==> src/rtl/rx_video_capture.sv <==
// Receive-side video capture: synchronises VIDEO/HSYNC/VSYNC, samples pixels mid-cell,
// packs 8 pixels per byte (first pixel in bit 7) and writes line-major into a frame buffer.
// Optional feature: define RX_CAPTURE_HPERIOD_EN to build the HSYNC period counter
// that drives hperiod_o; otherwise hperiod_o is tied to zero.
// HStart must be at least 2: the porch counter starts at 1 in the cycle after the HSYNC edge.
module rx_video_capture #(
  parameter int unsigned ClkPerPixel = 4,
  parameter int unsigned HStart      = 40,
  parameter int unsigned HPixels     = 512,
  parameter int unsigned VStart      = 16,
  parameter int unsigned VLines      = 384,
  parameter int unsigned AddrW       = 15
) (
  input  logic             clk_i,
  input  logic             rst_ni,
  input  logic             video_i,
  input  logic             hsync_i,
  input  logic             vsync_i,
  output logic             wr_en_o,
  output logic [AddrW-1:0] wr_addr_o,
  output logic [7:0]       wr_data_o,
  output logic             frame_done_o,
  output logic             line_short_o,
  output logic [15:0]      hperiod_o
);

  localparam int unsigned PhW    = $clog2(ClkPerPixel);
  localparam int unsigned PixW   = $clog2(HPixels + 1);
  localparam int unsigned PorchW = $clog2(HStart + 1);
  localparam int unsigned CapW   = $clog2(VLines + 1);

  localparam logic [PhW-1:0]    PhLast    = PhW'(ClkPerPixel - 1);
  localparam logic [PhW-1:0]    PhSample  = PhW'(ClkPerPixel / 2);
  localparam logic [PixW-1:0]   PixLast   = PixW'(HPixels);
  localparam logic [PorchW-1:0] PorchLast = PorchW'(HStart - 1);
  localparam logic [CapW-1:0]   CapLast   = CapW'(VLines - 1);
  localparam logic [15:0]       VStartL   = 16'(VStart);
  localparam logic [AddrW-1:0]  LineBytes = AddrW'(HPixels / 8);

  typedef enum logic [1:0] {StWaitVsync, StWaitLine, StHPorch, StActive} state_e;

  state_e state_q, state_d;

  logic [2:0] hs_q, vs_q;
  logic [1:0] vid_q;
  logic       hs_edge, vs_edge, hs_ev, vid;

  logic [15:0]       line_cnt_q, line_cnt_d;
  logic [CapW-1:0]   cap_q, cap_d;
  logic [PorchW-1:0] porch_q, porch_d;
  logic [PhW-1:0]    phase_q, phase_d;
  logic [PixW-1:0]   pix_q, pix_d;
  logic [7:0]        shreg_q, shreg_d;
  logic              byte_rdy_q, byte_rdy_d;
  logic [AddrW-1:0]  addr_q, addr_d, base_q, base_d;
  logic              wr_en_q, wr_en_d;
  logic [AddrW-1:0]  wr_addr_q, wr_addr_d;
  logic [7:0]        wr_data_q, wr_data_d;
  logic              done_pend_q, done_pend_d;
  logic              frame_done_q, frame_done_d;
  logic              line_short_q, line_short_d;

  // Two-flop synchronisers plus a third stage for rising-edge detection.
  always_ff @(posedge clk_i or negedge rst_ni) begin
    if (!rst_ni) begin
      hs_q  <= '0;
      vs_q  <= '0;
      vid_q <= '0;
    end else begin
      hs_q  <= {hs_q[1:0], hsync_i};
      vs_q  <= {vs_q[1:0], vsync_i};
      vid_q <= {vid_q[0], video_i};
    end
  end

  assign hs_edge = hs_q[1] & ~hs_q[2];
  assign vs_edge = vs_q[1] & ~vs_q[2];
  assign hs_ev   = hs_edge & ~vs_edge;  // VSYNC wins a tie
  assign vid     = vid_q[1];

  // FSM state register.
  always_ff @(posedge clk_i or negedge rst_ni) begin
    if (!rst_ni) state_q <= StWaitVsync;
    else         state_q <= state_d;
  end

  // FSM next-state logic.
  always_comb begin
    state_d = state_q;
    if (vs_edge) begin
      state_d = StWaitLine;
    end else begin
      case (state_q)
        StWaitLine: if (hs_ev && line_cnt_q >= VStartL) state_d = StHPorch;
        StHPorch:   if (!hs_ev && porch_q == PorchLast) state_d = StActive;
        StActive: begin
          if (hs_ev) begin
            state_d = (cap_q == CapLast) ? StWaitVsync : StHPorch;
          end else if (byte_rdy_q && pix_q == PixLast) begin
            state_d = (cap_q == CapLast) ? StWaitVsync : StWaitLine;
          end
        end
        default: state_d = state_q;
      endcase
    end
  end

  // Counters, packing and registered-output next values.
  always_comb begin
    line_cnt_d   = line_cnt_q;
    cap_d        = cap_q;
    porch_d      = porch_q;
    phase_d      = phase_q;
    pix_d        = pix_q;
    shreg_d      = shreg_q;
    byte_rdy_d   = 1'b0;
    addr_d       = addr_q;
    base_d       = base_q;
    wr_en_d      = 1'b0;
    wr_addr_d    = wr_addr_q;
    wr_data_d    = wr_data_q;
    done_pend_d  = 1'b0;
    frame_done_d = done_pend_q;
    line_short_d = line_short_q;
    if (vs_edge) begin
      // New frame (or abort): any pending byte is dropped by the byte_rdy_d default.
      line_cnt_d = '0;
      cap_d      = '0;
      addr_d     = '0;
      base_d     = '0;
    end else begin
      case (state_q)
        StWaitLine: begin
          if (hs_ev) begin
            if (line_cnt_q != 16'hFFFF) line_cnt_d = line_cnt_q + 16'd1;
            porch_d = PorchW'(1);
          end
        end
        StHPorch: begin
          if (hs_ev) begin
            porch_d = PorchW'(1);
          end else begin
            porch_d = porch_q + 1'b1;
            if (porch_q == PorchLast) begin
              phase_d = '0;
              pix_d   = '0;
            end
          end
        end
        StActive: begin
          if (hs_ev) begin
            // Short line: drop the partial byte, jump to the next line start.
            line_short_d = 1'b1;
            cap_d        = cap_q + 1'b1;
            base_d       = base_q + LineBytes;
            addr_d       = base_q + LineBytes;
            porch_d      = PorchW'(1);
          end else begin
            phase_d = (phase_q == PhLast) ? '0 : phase_q + 1'b1;
            if (phase_q == PhSample && pix_q != PixLast) begin
              shreg_d    = {shreg_q[6:0], vid};
              pix_d      = pix_q + 1'b1;
              byte_rdy_d = (pix_q[2:0] == 3'd7);
            end
            if (byte_rdy_q) begin
              wr_en_d   = 1'b1;
              wr_addr_d = addr_q;
              wr_data_d = shreg_q;
              addr_d    = addr_q + 1'b1;
              if (pix_q == PixLast) begin
                cap_d       = cap_q + 1'b1;
                base_d      = addr_q + 1'b1;
                done_pend_d = (cap_q == CapLast);
              end
            end
          end
        end
        default: ;
      endcase
    end
  end

  // Datapath and output registers.
  always_ff @(posedge clk_i or negedge rst_ni) begin
    if (!rst_ni) begin
      line_cnt_q   <= '0;
      cap_q        <= '0;
      porch_q      <= '0;
      phase_q      <= '0;
      pix_q        <= '0;
      shreg_q      <= '0;
      byte_rdy_q   <= 1'b0;
      addr_q       <= '0;
      base_q       <= '0;
      wr_en_q      <= 1'b0;
      wr_addr_q    <= '0;
      wr_data_q    <= '0;
      done_pend_q  <= 1'b0;
      frame_done_q <= 1'b0;
      line_short_q <= 1'b0;
    end else begin
      line_cnt_q   <= line_cnt_d;
      cap_q        <= cap_d;
      porch_q      <= porch_d;
      phase_q      <= phase_d;
      pix_q        <= pix_d;
      shreg_q      <= shreg_d;
      byte_rdy_q   <= byte_rdy_d;
      addr_q       <= addr_d;
      base_q       <= base_d;
      wr_en_q      <= wr_en_d;
      wr_addr_q    <= wr_addr_d;
      wr_data_q    <= wr_data_d;
      done_pend_q  <= done_pend_d;
      frame_done_q <= frame_done_d;
      line_short_q <= line_short_d;
    end
  end

  assign wr_en_o      = wr_en_q;
  assign wr_addr_o    = wr_addr_q;
  assign wr_data_o    = wr_data_q;
  assign frame_done_o = frame_done_q;
  assign line_short_o = line_short_q;

`ifdef RX_CAPTURE_HPERIOD_EN
  logic [15:0] hcnt_q, hperiod_q;

  // HSYNC period measurement: latch on each edge, restart at 1, saturate at all-ones.
  always_ff @(posedge clk_i or negedge rst_ni) begin
    if (!rst_ni) begin
      hcnt_q    <= '0;
      hperiod_q <= '0;
    end else if (hs_edge) begin
      hperiod_q <= hcnt_q;
      hcnt_q    <= 16'd1;
    end else if (hcnt_q != 16'hFFFF) begin
      hcnt_q <= hcnt_q + 16'd1;
    end
  end

  assign hperiod_o = hperiod_q;
`else
  assign hperiod_o = 16'h0000;
`endif

endmodule

==> config.mk <==
export PLATFORM = ihp-sg13g2
export DESIGN_NAME = rx_video_capture
export DESIGN_NICKNAME = d
export VERILOG_FILES = /design/src/rtl/rx_video_capture.sv
export SDC_FILE = /design/constraint.sdc
export NUM_CORES = 1
export LEC_CHECK = 0
export BUFFER_PORTS_ARGS = -buffer_cell sg13g2_buf_2
export CORE_ASPECT_RATIO = 1.2
export CORE_MARGIN = 24
export CORE_UTILIZATION = 54
export CTS_CLUSTER_DIAMETER = 200
export DETAILED_ROUTE_END_ITERATION = 8
export GPL_TIMING_DRIVEN = 0
export HOLD_SLACK_MARGIN = 0.03
export PLACE_DENSITY_LB_ADDON = 0.15
export SLEW_MARGIN = 20
export SYNTH_ARGS = -nofsm -noshare
export SYNTH_HDL_FRONTEND = slang
export SYNTH_SLANG_ARGS = --single-unit
==> constraint.sdc <==
create_clock -name clk_i -period 1.15 [get_ports clk_i]
set_input_delay 0.23 -clock clk_i [delete_from_list [all_inputs] [get_ports clk_i]]
set_output_delay 0.23 -clock clk_i [all_outputs]
set_load 0.01 [all_outputs]
=== Word level (Yosys, flattened, before mapping) ===
Cells that the tools add are included.

* Register bits: 119
* Input bits: 5
* Output and inout port bits: 42
* Logic and storage cells: 130

* $add $sub $neg: 7
* Order comparisons: 1
* Eq/ne operators: 19
* Muxes and demuxes: 52
* Bitwise gates (word level): 7
* Reductions and logical operators: 25

{| class="wikitable"
|+ Operator list
! kind !! number
|-
| two-way mux 15 bit || 9
|-
| two-way mux 16 bit || 4
|-
| two-way mux 9 bit || 5
|-
| two-way mux 10 bit || 4
|-
| two-way mux 2 bit || 10
|-
| case mux 10 bit (2 select lines) || 1
|-
| adder 16 x 1 -> 16 bit, second input constant || 1
|-
| >= comparator 16 x 5 -> 1 bit, second input constant || 1
|-
| inequality test 16 bit, second input constant || 1
|-
| adder 15 x 1 -> 15 bit, second input constant || 1
|-
| adder 15 x 7 -> 15 bit, second input constant || 1
|-
| two-way mux 1 bit || 14
|-
| two-way mux 6 bit || 2
|-
| case mux 6 bit (2 select lines) || 1
|-
| AND reduction 3 bit || 4
|-
| AND reduction 4 bit || 3
|-
| nonzero test 2 bit || 6
|-
| adder 10 x 1 -> 10 bit, second input constant || 1
|-
| == test 10 bit, second input constant || 1
|-
| inequality test 10 bit, second input constant || 1
|-
| adder 9 x 1 -> 9 bit, second input constant || 1
|-
| == test 9 bit, second input constant || 1
|-
| == test 2 bit, second input constant || 4
|-
| inequality test 2 bit, second input constant || 4
|-
| 20 further kinds || 30
|}

=== Longest topological paths before layout ===
Gate-level depths: netlist of the first run.

* Depth in word-level cells: 9
* Gate-level depth with buffers: 9
* Depth with buffers taken out: 5

=== Worst setup path before layout of the first run ===
OpenSTA, ideal clock, no wires.

* Kind: register to register
* Start point: register state_q[0]
* End point: register line_cnt_q[14]
* Data arrival time: 1.143 ns
* Required time: 1.033 ns
* Slack: -0.110 ns
* Cell stages (with the launch flop): 7
* Path buffers: 1
* Clock period less this slack: 1.260 ns
* Cell sequence: dfrbpq_1 buf_8 nand3b_1 nor4_2 and4_1 mux2_1 and2_1

* Word-level cells in the longest chain between the ends: 3

{| class="wikitable"
|+ RTL lines
! what !! line !! RTL
|-
| from (decl) || 42 || <nowiki>state_e state_q, state_d;</nowiki>
|-
| from (signal assigned) || 83 || <nowiki>if (!rst_ni) state_q <= StWaitVsync;</nowiki>
|-
| from (signal assigned) || 84 || <nowiki>else state_q <= state_d;</nowiki>
|-
| == test 2 x 1 -> 1 bit || 132 || <nowiki>case (state_q)</nowiki>
|-
| nonzero test 2 bit (no line) || -- ||
|-
| AND reduction 3 bit (no line) || -- ||
|-
| to (signal assigned) || 202 || <nowiki>line_cnt_q <= line_cnt_d;</nowiki>
|-
| to (decl) || 48 || <nowiki>logic [15:0] line_cnt_q, line_cnt_d;</nowiki>
|}

No other way between the ends.
A chain may end at the register's enable or synchronous reset.

=== Worst setup path after layout of the first run ===
* Start point: register hs_q[1]
* End point: register base_q[2]

* Word-level cells in the longest chain between the ends: 5
* Elaborated cells on any way between the ends: 8
* Classes of those cells: mux: 3; bitwise: 2; reduce/logical: 3

{| class="wikitable"
|+ RTL lines
! what !! line !! RTL
|-
| from (decl) || 44 || <nowiki>logic [2:0] hs_q, vs_q;</nowiki>
|-
| from (signal assigned) || 70 || <nowiki>hs_q <= {hs_q[1:0], hsync_i};</nowiki>
|-
| AND 1 bit (*) || 76 || <nowiki>assign hs_edge = hs_q[1] & ~hs_q[2];</nowiki>
|-
| AND 1 bit (*) || 78 || <nowiki>assign hs_ev = hs_edge & ~vs_edge;</nowiki>
|-
| two-way mux 15 bit || 151 || <nowiki>if (hs_ev) begin</nowiki>
|-
| two-way mux 15 bit || 132 ||
|-
| two-way mux 15 bit || 125 || <nowiki>if (vs_edge) begin</nowiki>
|-
| to (signal assigned) || 210 || <nowiki>base_q <= base_d;</nowiki>
|-
| to (decl) || 55 || <nowiki>logic [AddrW-1:0] addr_q, addr_d, base_q, base_d;</nowiki>
|}

Every way passes the cells marked *; elsewhere a longest branch is shown, timed or not. The select of a mux whose other input is x is not followed.

==> run metrics, run 1 <==
status finished with violations; failing checks max-fanout violations, negative setup slack; PD cells 765.6 nW/um2; syn_area_per_cell around 17 um2; Clk pwr share 47.7%; FF/Latch Area 5900 um2; initial antenna violation count 0; Post-Synthesis Cells roughly 640; DR pass1 iterations 4; pre-CTS WS -0.7286 ns; hpwl dp 16080 um; Data arrival, critical path roughly 1.6 ns; max-fanout violation count 1; Num CTS Buffers slightly below 50; Post-Syn Area about 11000 um2; Tapcells 0; DR WL/cell 32.69 um; area of placed instances 11850 um2; RSZ-0062 raised after global routing yes; Power Internal approximately 10 mW; Max VDD drop 17.26 mV; Num Clock Sinks 119; min-delay worst type flop to flop; global route overflow 0; maxcap violations 0; Layout Cells excl Fill around 900; Psw about 2.1 mW; Post-synth top cells dfrbpq_1 (119), o21ai_1 (66), buf_1 (48); drt total wl between 30000 and 40000 um; routed via count between 6000 and 7000; Root Driver buf_8; Die X 178.7 um; # port buffers 30; Die Y-Extent 204.9 um; Initial Utilization a little under three fifths; post-synth top area share 52.63%; register area share after synthesis 52.63%; crit path kind flop to flop; H-tree levels 5; drt initial violations about 540; vias in the first global route about 5500; count leader, synth dfrbpq_1; largest net degree at the start of global routing 17; Max-slew headroom around nine tenths; Net Sw Frac 17.41%; Flop pwr share between 40% and 50%; filler cell count 612; die area around 37000 um2; post-route setup slack -0.2101 ns; unique cell type count in the Yosys netlist 32; Worst-path clk slew approximately 0.02 ns; Slew @ Worst Pin roughly 0.28 ns; Slew Viols, Final 0; antenna cells 0; fin nets 919; Clk Latency, worst-skew pair approximately 0.37 ns; Top Ports 47; first-pass GRT wire length around 38000 um; leakage just over 400 nW; Routability Congestion 0.5019; WHS around 0.19 ns; Area contributors post-synth dfrbpq_1 (53%), mux2_1 (5.9%), o21ai_1 (5.4%); ratio of cells with drive above 1 in the final layout between 20 and 30%; vias per inst a little over 7; crit path max fanout 6; final instance area ~16000 um2; area occupied by multi-input gates 4872 um2; remaining antenna violation count 0; gr usage total approximately 9%; Tmin final approximately 1.4 ns; Max clock buf depth 3; Worst EP required 1.37 ns; Synth Flop Type dfrbpq_1; Crit. End Element flop; standard cell core area approximately 20000 um2; CP startpoint kind flop; DR DRC count 0; flop and latch count out of synthesis 119; clock skew 0.008159 ns; placed cell count ~730; fmax 735.3 MHz; Gate power share roughly 4.8%; biggest area consumer among synthesized cells dfrbpq_1; CTS tree built; Rows 40; Final Hold Viols 0; setup violators final 90; Yosys Warn Count 1; Final period util 118.3%; area grow syn2layout 45.42%
[power groups by stage]
stage	sequential, mW	clock [mW]	combinational, mW
5_1_grt	5.86	6.10	0.635
6_report	5.85	5.89	0.596
2_1_floorplan	5.84	0	0.239
3_5_place_dp	5.85	0	0.396
4_1_cts	5.83	5.82	0.453
3_3_place_gp	5.86	0	0.350
[registers in the layout, summed over array words and instances (netlist names), 3 cells and up]
| name | cells |
|---|---|
| vs_q | 3 |
| wr_addr_o | 15 |
| wr_data_o | 8 |
| cap_q | 9 |
| shreg_q | 8 |
| porch_q | 6 |
| base_q | 15 |
| pix_q | 10 |
| line_cnt_q | 16 |
| addr_q | 15 |
| hs_q | 3 |
[routing by layer]
layer   GRT usage (%)  wire length (um)
Metal4         0.8880              3650
Metal5              0                42
Metal2          23.43             15270
Metal3          12.79             11180
[critical path, cell delays in order (launching register included)]
cell and delay [ns]:
dfrbpq_2 0.19, nor2b_1 0.07, buf_2 0.11, buf_8 0.09
nor2_2 0.07, nand3_1 0.12, buf_2 0.12, buf_8 0.09
nand2b_2 0.13, buf_8 0.10, o21ai_1 0.12
[what timing repair did]
action	4_1_cts	5_1_grt
hold buffers	3	0
endpoints found under the setup margin	108	112
setup buffers	63	84
pin swaps	35	82
hold endpoints to repair	3	0
resized for setup	137	136
[area by class of cell]
cell class	instances	area share, %
flip-flops and latches	119	36.63
inverters	21	0.7209
clock buffers	50	9.383
clock inverters	9	0.3041
repair buffers	227	17.14
plain buffers	49	4.855
tie cells	16	0.7209
multi-input cells	431	30.24
[worst paths after layout]
| check | startpoint | endpoint | slack, ns | depth (start not counted) |
|---|---|---|---|---|
| max in group asynchronous | rst_ni | wr_addr_o[0] | 0.14 | 6 |
| hold / removal | hs_q[0] | hs_q[1] | 0.19 | 0 |
| setup reg to reg | hs_q[1] | base_q[2] | -0.21 | 10 |
| hold reg to reg | hs_q[0] | hs_q[1] | 0.19 | 0 |
| setup / recovery | hs_q[1] | base_q[2] | -0.21 | 10 |
| min in group asynchronous | rst_ni | byte_rdy_q | 0.35 | 3 |
[cells by family after synthesis]
family	Yosys count	synth area share [%]
simple gates	231	20.00
compound gates	140	12.56
flops	119	52.63
buf+inv	86	5.701
mux	36	5.897
xor+xnor	24	3.145
other cells	1	0.06552
[through the flow]
| stage | TNS [ns] | util [%] | power, mW |
|---|---|---|---|
| after floorplan | -0.05495 | - | 6.078 |
| after global placement | -105.14 | 58.17 | 6.211 |
| after detailed placement | -47.33 | 60.05 | 6.247 |
| after CTS | -2.972 | 74.07 | 12.11 |
| after global routing | -13.80 | 81.60 | 12.59 |
| final | -8.704 | 81.60 | 12.33 |
[cell usage in the layout (no fill, tap or decap), drive strengths merged]
cell,n
or2,2
or3,15
a21oi,39
and4,6
xnor2,14
nor4,15
dlygate4sd3,3
nand3,28
nand2b,14
xor2,10
nor2b,7
inv,30
nand3b,8
nor2,43
and3,9
dfrbpq,119
nor3,17
and2,13
o21ai,66
mux2,36
tielo,16
nand2,33
a21o,13
or4,4
a22oi,14
nand4,17
a221oi,8
buf,323
Note: power is estimated with default switching activity, not from simulation.
==> run 2, diff against run 1 <==
- CELL_PAD_IN_SITES_DETAIL_PLACEMENT: default -> 1
- CELL_PAD_IN_SITES_GLOBAL_PLACEMENT: default -> 2
- CORE_UTILIZATION: 54 -> 37
==> run metrics, run 2 (synthesized netlist as in run 1, its figures left out) <==
routed via count 5769 (was 6508); H-tree levels 5 (unchanged); Tapcells 0 (unchanged); clock skew 0.01014 ns (was 0.008159 ns); crit path max fanout 5 (was 6); largest net degree at the start of global routing 17 (unchanged); DR DRC count 0 (unchanged); max-fanout violation count 1 (unchanged); crit path kind flop to flop (unchanged); # port buffers 30 (unchanged); Num Clock Sinks 119 (unchanged); Flop pwr share 47.7% (was 47.4%); vias per inst 6.277 (was 7.059); Gate power share 4.6% (was 4.8%); Routability Congestion 0.4962 (was 0.5019); Final Power 12.26 mW (was 12.33 mW); Die X 206.0 um (was 178.7 um); Metal3 WL 11380 um (was 11180 um); register bank with the most flops line_cnt_q (unchanged); drt initial violations 299 (was 536); global route overflow 0 (unchanged); die area 48920 um2 (was 36620 um2); area of placed instances 11870 um2 (was 11850 um2); Final period util 109.5% (was 118.3%); Power Internal 10.17 mW (was 10.19 mW); status finished with violations (unchanged); Initial Utilization 37.87% (was 56.11%); fin nets 915 (was 919); Data arrival, critical path 1.52 ns (was 1.58 ns); Metal4 WL 916 um (was 3650 um); Setup TNS -2.771 ns (was -8.704 ns); Root Driver buf_8 (unchanged); fmax 794.0 MHz (was 735.3 MHz); Clk pwr share 47.7% (about the same); Max VDD drop 14.79 mV (was 17.26 mV); Worst-path clk slew 0.02 ns (about the same); maxcap violations 0 (unchanged); Psw 2.082 mW (was 2.147 mW); Die Y-Extent 237.5 um (was 204.9 um); Rows 49 (was 40); CTS tree built (unchanged); ratio of cells with drive above 1 in the final layout 27.42% (was 29.50%); first-pass GRT wire length 43480 um (was 37740 um); Num CTS Buffers 49 (unchanged); failing checks max-fanout violations, negative setup slack (unchanged); Top Ports 47 (unchanged); drt total wl 28910 um (was 30140 um); post-route setup slack -0.1095 ns (was -0.2101 ns); Worst EP required 1.41 ns (was 1.37 ns); area grow syn2layout 41.56% (was 45.42%); Net Sw Frac 16.99% (was 17.41%); Tmin final 1.259 ns (was 1.360 ns); Metal2 Wirelength 16610 um (was 15270 um); Clk Latency, worst-skew pair 0.37 ns (about the same); Slew Viols, Final 0 (unchanged); leakage 888.6 nW (was 411.0 nW); gr usage total 7.885% (was 8.975%); CP startpoint kind flop (unchanged); standard cell core area 29250 um2 (was 19740 um2); hpwl dp 18980 um (was 16080 um); Largest register FFs 16 (unchanged); Max clock buf depth 3 (unchanged); Final Hold Viols 0 (unchanged); antenna cells 0 (unchanged); DR pass1 iterations 4 (unchanged); setup violators final 57 (was 90); initial antenna violation count 0 (unchanged); most common cell after layout, fill and taps aside buf_1 (unchanged); min-delay worst type flop to flop (unchanged); PD cells 781.7 nW/um2 (was 765.6 nW/um2); final instance area 15680 um2 (was 16110 um2); Slew @ Worst Pin 0.2695 ns (was 0.2767 ns); RSZ-0062 raised after global routing yes (unchanged); Max-slew headroom 89.25% (was 88.96%); leading cell types in the layout, fill and taps excluded buf_1 (158), dfrbpq_1 (80), o21ai_1 (66) (was buf_1 (146), dfrbpq_1 (80), buf_8 (75)); remaining antenna violation count 0 (unchanged); vias in the first global route 5966 (was 5511); Crit. End Element flop (unchanged); DR WL/cell 31.45 um (was 32.69 um); pre-CTS WS -0.7987 ns (was -0.7286 ns)
## run 2: what timing repair did
| action | in CTS | in global routing |
|---|---|---|
| endpoints found under the hold margin | 3 | 0 |
| hold buffers | 3 | 0 |
| endpoints found under the setup margin | 108 | 99 |
| gates resized for setup | 170 | 69 |
| pin swaps | 61 | 63 |
| setup buffers | 86 | 67 |
## run 2: worst paths after layout
path	startpoint	endpoint	slack [ns]	cells after the start
setup / recovery	line_cnt_q[1]	line_cnt_q[14]	-0.11	8
hold / removal	vid_q[0]	vid_q[1]	0.19	0
max in group asynchronous	rst_ni	wr_data_o[0]	0.16	5
min in group asynchronous	rst_ni	vs_q[0]	0.44	3
hold reg to reg	vid_q[0]	vid_q[1]	0.19	0
setup reg to reg	line_cnt_q[1]	line_cnt_q[14]	-0.11	8
## run 2: final cells by class
type	instances	area [um2]
fillers	1880	13570
clock buffers	51	1519
flip-flops and latches	119	5900
repair buffers	227	2453
tie cells	16	116.1
multi-input cells	431	4835
inverters	21	119.8
plain buffers	45	687.7
clock inverters	9	48.99
## run 2: worst max-delay path: stages, from the launching register on
cell and delay (ns):
dfrbpq_2 0.18, nand4_1 0.11, buf_2 0.12, nor4_2 0.17, buf_1 0.11, buf_2 0.07
and4_1 0.15, mux2_1 0.17, and2_1 0.07
## run 2: power by group through the flow
stage	registers, mW	clock network [mW]	logic [mW]
after floorplan	5.84	0	0.239
final	5.85	5.85	0.563
after global routing	5.85	6.15	0.620
after detailed placement	5.85	0	0.416
after CTS	5.84	5.90	0.481
after global placement	5.86	0	0.369
## run 2: metal layers
layer / part of all wire [%] / up-vias / track usage [%]
Metal1: - / 2890 / -
Metal2: 57 / 2746 / 21.56
Metal3: 39 / 133 / 11.05
Metal4: 3.2 / 0 / 0.1923
Metal5: 0 / - / 0
## run 2: per-stage QoR
stage                     util (%)  cells  hold WS [ns]
after floorplan                  -    652        0.1836
after global placement       39.26    682        0.1854
after detailed placement     40.57    735        0.1848
after CTS                    51.43    866        0.1813
after global routing         53.61    919        0.1999
final                        53.61    919        0.1911
==> run 3, diff against run 2 <==
- BUFFER_PORTS_ARGS: -buffer_cell sg13g2_buf_2 -> -buffer_cell sg13g2_buf_4
==> run metrics, run 3 (synthesized netlist as in run 1, its figures left out) <==
clock skew 0.005805 ns (was 0.01014 ns); RSZ-0062 raised after global routing yes (unchanged); Hold Path Cell Cnt 0 (unchanged); fin nets 926 (was 915); crit path kind flop to flop (unchanged); Num CTS Buffers 49 (unchanged); largest net degree at the start of global routing 17 (unchanged); Largest register FFs 16 (unchanged); routed via count 5803 (was 5769); max-fanout violation count 1 (unchanged); H-tree levels 5 (unchanged); leading cell types in the layout, fill and taps excluded buf_1 (148), dfrbpq_1 (85), buf_8 (80) (was buf_1 (158), dfrbpq_1 (80), o21ai_1 (66)); Final Power 12.30 mW (was 12.26 mW); vias per inst 6.240 (was 6.277); fmax 801.2 MHz (was 794.0 MHz); initial antenna violation count 0 (unchanged); Hold Crit Start done_pend_q (was vid_q[0]); most common cell after layout, fill and taps aside buf_1 (unchanged); setup violators final 63 (was 57); die area 48920 um2 (unchanged); antenna cells 0 (unchanged); Final Hold Viols 0 (unchanged); leakage 858.8 nW (was 888.6 nW); Num Clock Sinks 119 (unchanged); max incr delay on CP 0.19 ns (was 0.18 ns); Worst-path clk slew 0.03 ns (was 0.02 ns); # port buffers 30 (unchanged); R2R cell count 9 (was 8); standard cell core area 29250 um2 (unchanged); Tmin final 1.248 ns (was 1.259 ns); crit path max fanout 8 (was 5); CP startpoint kind flop (unchanged); Slew Viols, Final 0 (unchanged); CP max-delay cell dfrbpq_2 (unchanged); Slew @ Worst Pin 0.2967 ns (was 0.2695 ns); Die X 206.0 um (unchanged); drt initial violations 312 (was 299); Final period util 108.5% (was 109.5%); Tapcells 0 (unchanged); Worst EP required 1.39 ns (was 1.41 ns); first-pass GRT wire length 43520 um (was 43480 um); post-route setup slack -0.09807 ns (was -0.1095 ns); r2r endpoint base_q[10] (was line_cnt_q[14]); Setup TNS -2.404 ns (was -2.771 ns); filler cell count 1842 (was 1880); WHS 0.1920 ns (was 0.1911 ns); failing checks max-fanout violations, negative setup slack (unchanged); Rows 49 (unchanged); critical path cell sequence nor4_2 -> nand4_1 -> buf_4 -> buf_2 -> nand2_2 -> buf_8 -> buf_16 -> nand2_1 -> o21ai_1 (was nand4_1 -> buf_2 -> nor4_2 -> buf_1 -> buf_2 -> and4_1 -> mux2_1 -> and2_1); Clk Latency, worst-skew pair 0.37 ns (about the same); CTS tree built (unchanged); DR pass1 iterations 4 (unchanged); hold path endpoint frame_done_o (was vid_q[1]); Initial Utilization 37.87% (unchanged); Root Driver buf_8 (unchanged); DR WL/cell 31.22 um (was 31.45 um); DR DRC count 0 (unchanged); r2r setup slk -0.1 ns (was -0.11 ns); Data arrival, critical path 1.49 ns (was 1.52 ns); RR Startpoint pix_q[5] (was line_cnt_q[1]); drt total wl 29030 um (was 28910 um); min-delay worst type flop to flop (unchanged); Crit. End Element flop (unchanged); Top Ports 47 (unchanged); vias in the first global route 5998 (was 5966); Die Y-Extent 237.5 um (unchanged); area grow syn2layout 48.83% (was 41.56%); ratio of cells with drive above 1 in the final layout 30.00% (was 27.42%); maxcap violations 0 (unchanged); global route overflow 0 (unchanged); Max VDD drop 18.32 mV (was 14.79 mV); gr usage total 7.847% (was 7.885%); hpwl dp 19180 um (was 18980 um); Max-slew headroom 88.17% (was 89.25%); remaining antenna violation count 0 (unchanged); Routability Congestion 0.4962 (unchanged); PD cells 746.1 nW/um2 (was 781.7 nW/um2); Max clock buf depth 3 (unchanged); status finished with violations (unchanged); register bank with the most flops line_cnt_q (unchanged)
[run 3: metrics by stage]
| step | utilization [%] | setup slack, ns | area (um2) | std cells |
|---|---|---|---|---|
| global route | 56.36 | -0.1599 | 16490 | 930 |
| floorplan | - | -0.05495 | 11210 | 652 |
| finish | 56.36 | -0.09807 | 16490 | 930 |
| detailed placement | 41.13 | -0.7799 | 12030 | 735 |
| CTS | 52.23 | -0.06856 | 15280 | 880 |
| global placement | 39.82 | -0.3666 | 11650 | 682 |
[run 3: layer usage]
metal	GRT usage [%]	vias up	wire (um)
Metal5	0	-	25
Metal3	11.13	113	11300
Metal2	21.16	2767	16810
Metal1	-	2913	-
Metal4	0.3022	10	895
[run 3: power breakdown]
group / internal, mW / switching [mW] / total, mW
sequential: 5.76 / 0.0865 / 5.85
clock: 4.16 / 1.69 / 5.85
combinational: 0.290 / 0.318 / 0.608
[run 3: cell type report]
type	count	area [um2]	area share, %
Clock inverter	9	48.99	0.2972
Tie cell	16	116.1	0.7044
Buffer	49	816.5	4.953
Clock buffer	51	1519	9.212
Multi-Input combinational cell	431	4897	29.71
Inverter	21	119.8	0.7264
Sequential cell	119	5891	35.74
Timing Repair Buffer	234	3077	18.67
[run 3: critical path, delay by kind of cell (launching register included)]
family	cells	cell delay (ns)
and+or+nand+nor	4	0.46
buffers and inverters	4	0.37
DFF	1	0.19
AOI/OAI and AO/OA	1	0.09
[run 3: how the worst max path moves through the flow]
| stage | from | end | slack [ns] | cells past startpoint |
|---|---|---|---|---|
| 2_1_floorplan | line_cnt_q[2] | line_cnt_q[14] | -0.05 | 6 |
| 3_3_place_gp | hs_q[1] | base_q[0] | -0.37 | 7 |
| 3_5_place_dp | state_q[1] | pix_q[3] | -0.78 | 12 |
| 4_1_cts | state_q[1] | base_q[14] | -0.07 | 11 |
| 5_1_grt | pix_q[5] | base_q[10] | -0.16 | 9 |
| 6_report | pix_q[5] | base_q[10] | -0.1 | 9 |
[run 3: timing repair]
action / in CTS / in global routing
endpoints found under the hold margin: 3 / 0
hold buffers: 3 / 0
resized for setup: 173 / 104
endpoints found under the setup margin: 108 / 102
pin swaps: 70 / 81
setup buffers: 99 / 62
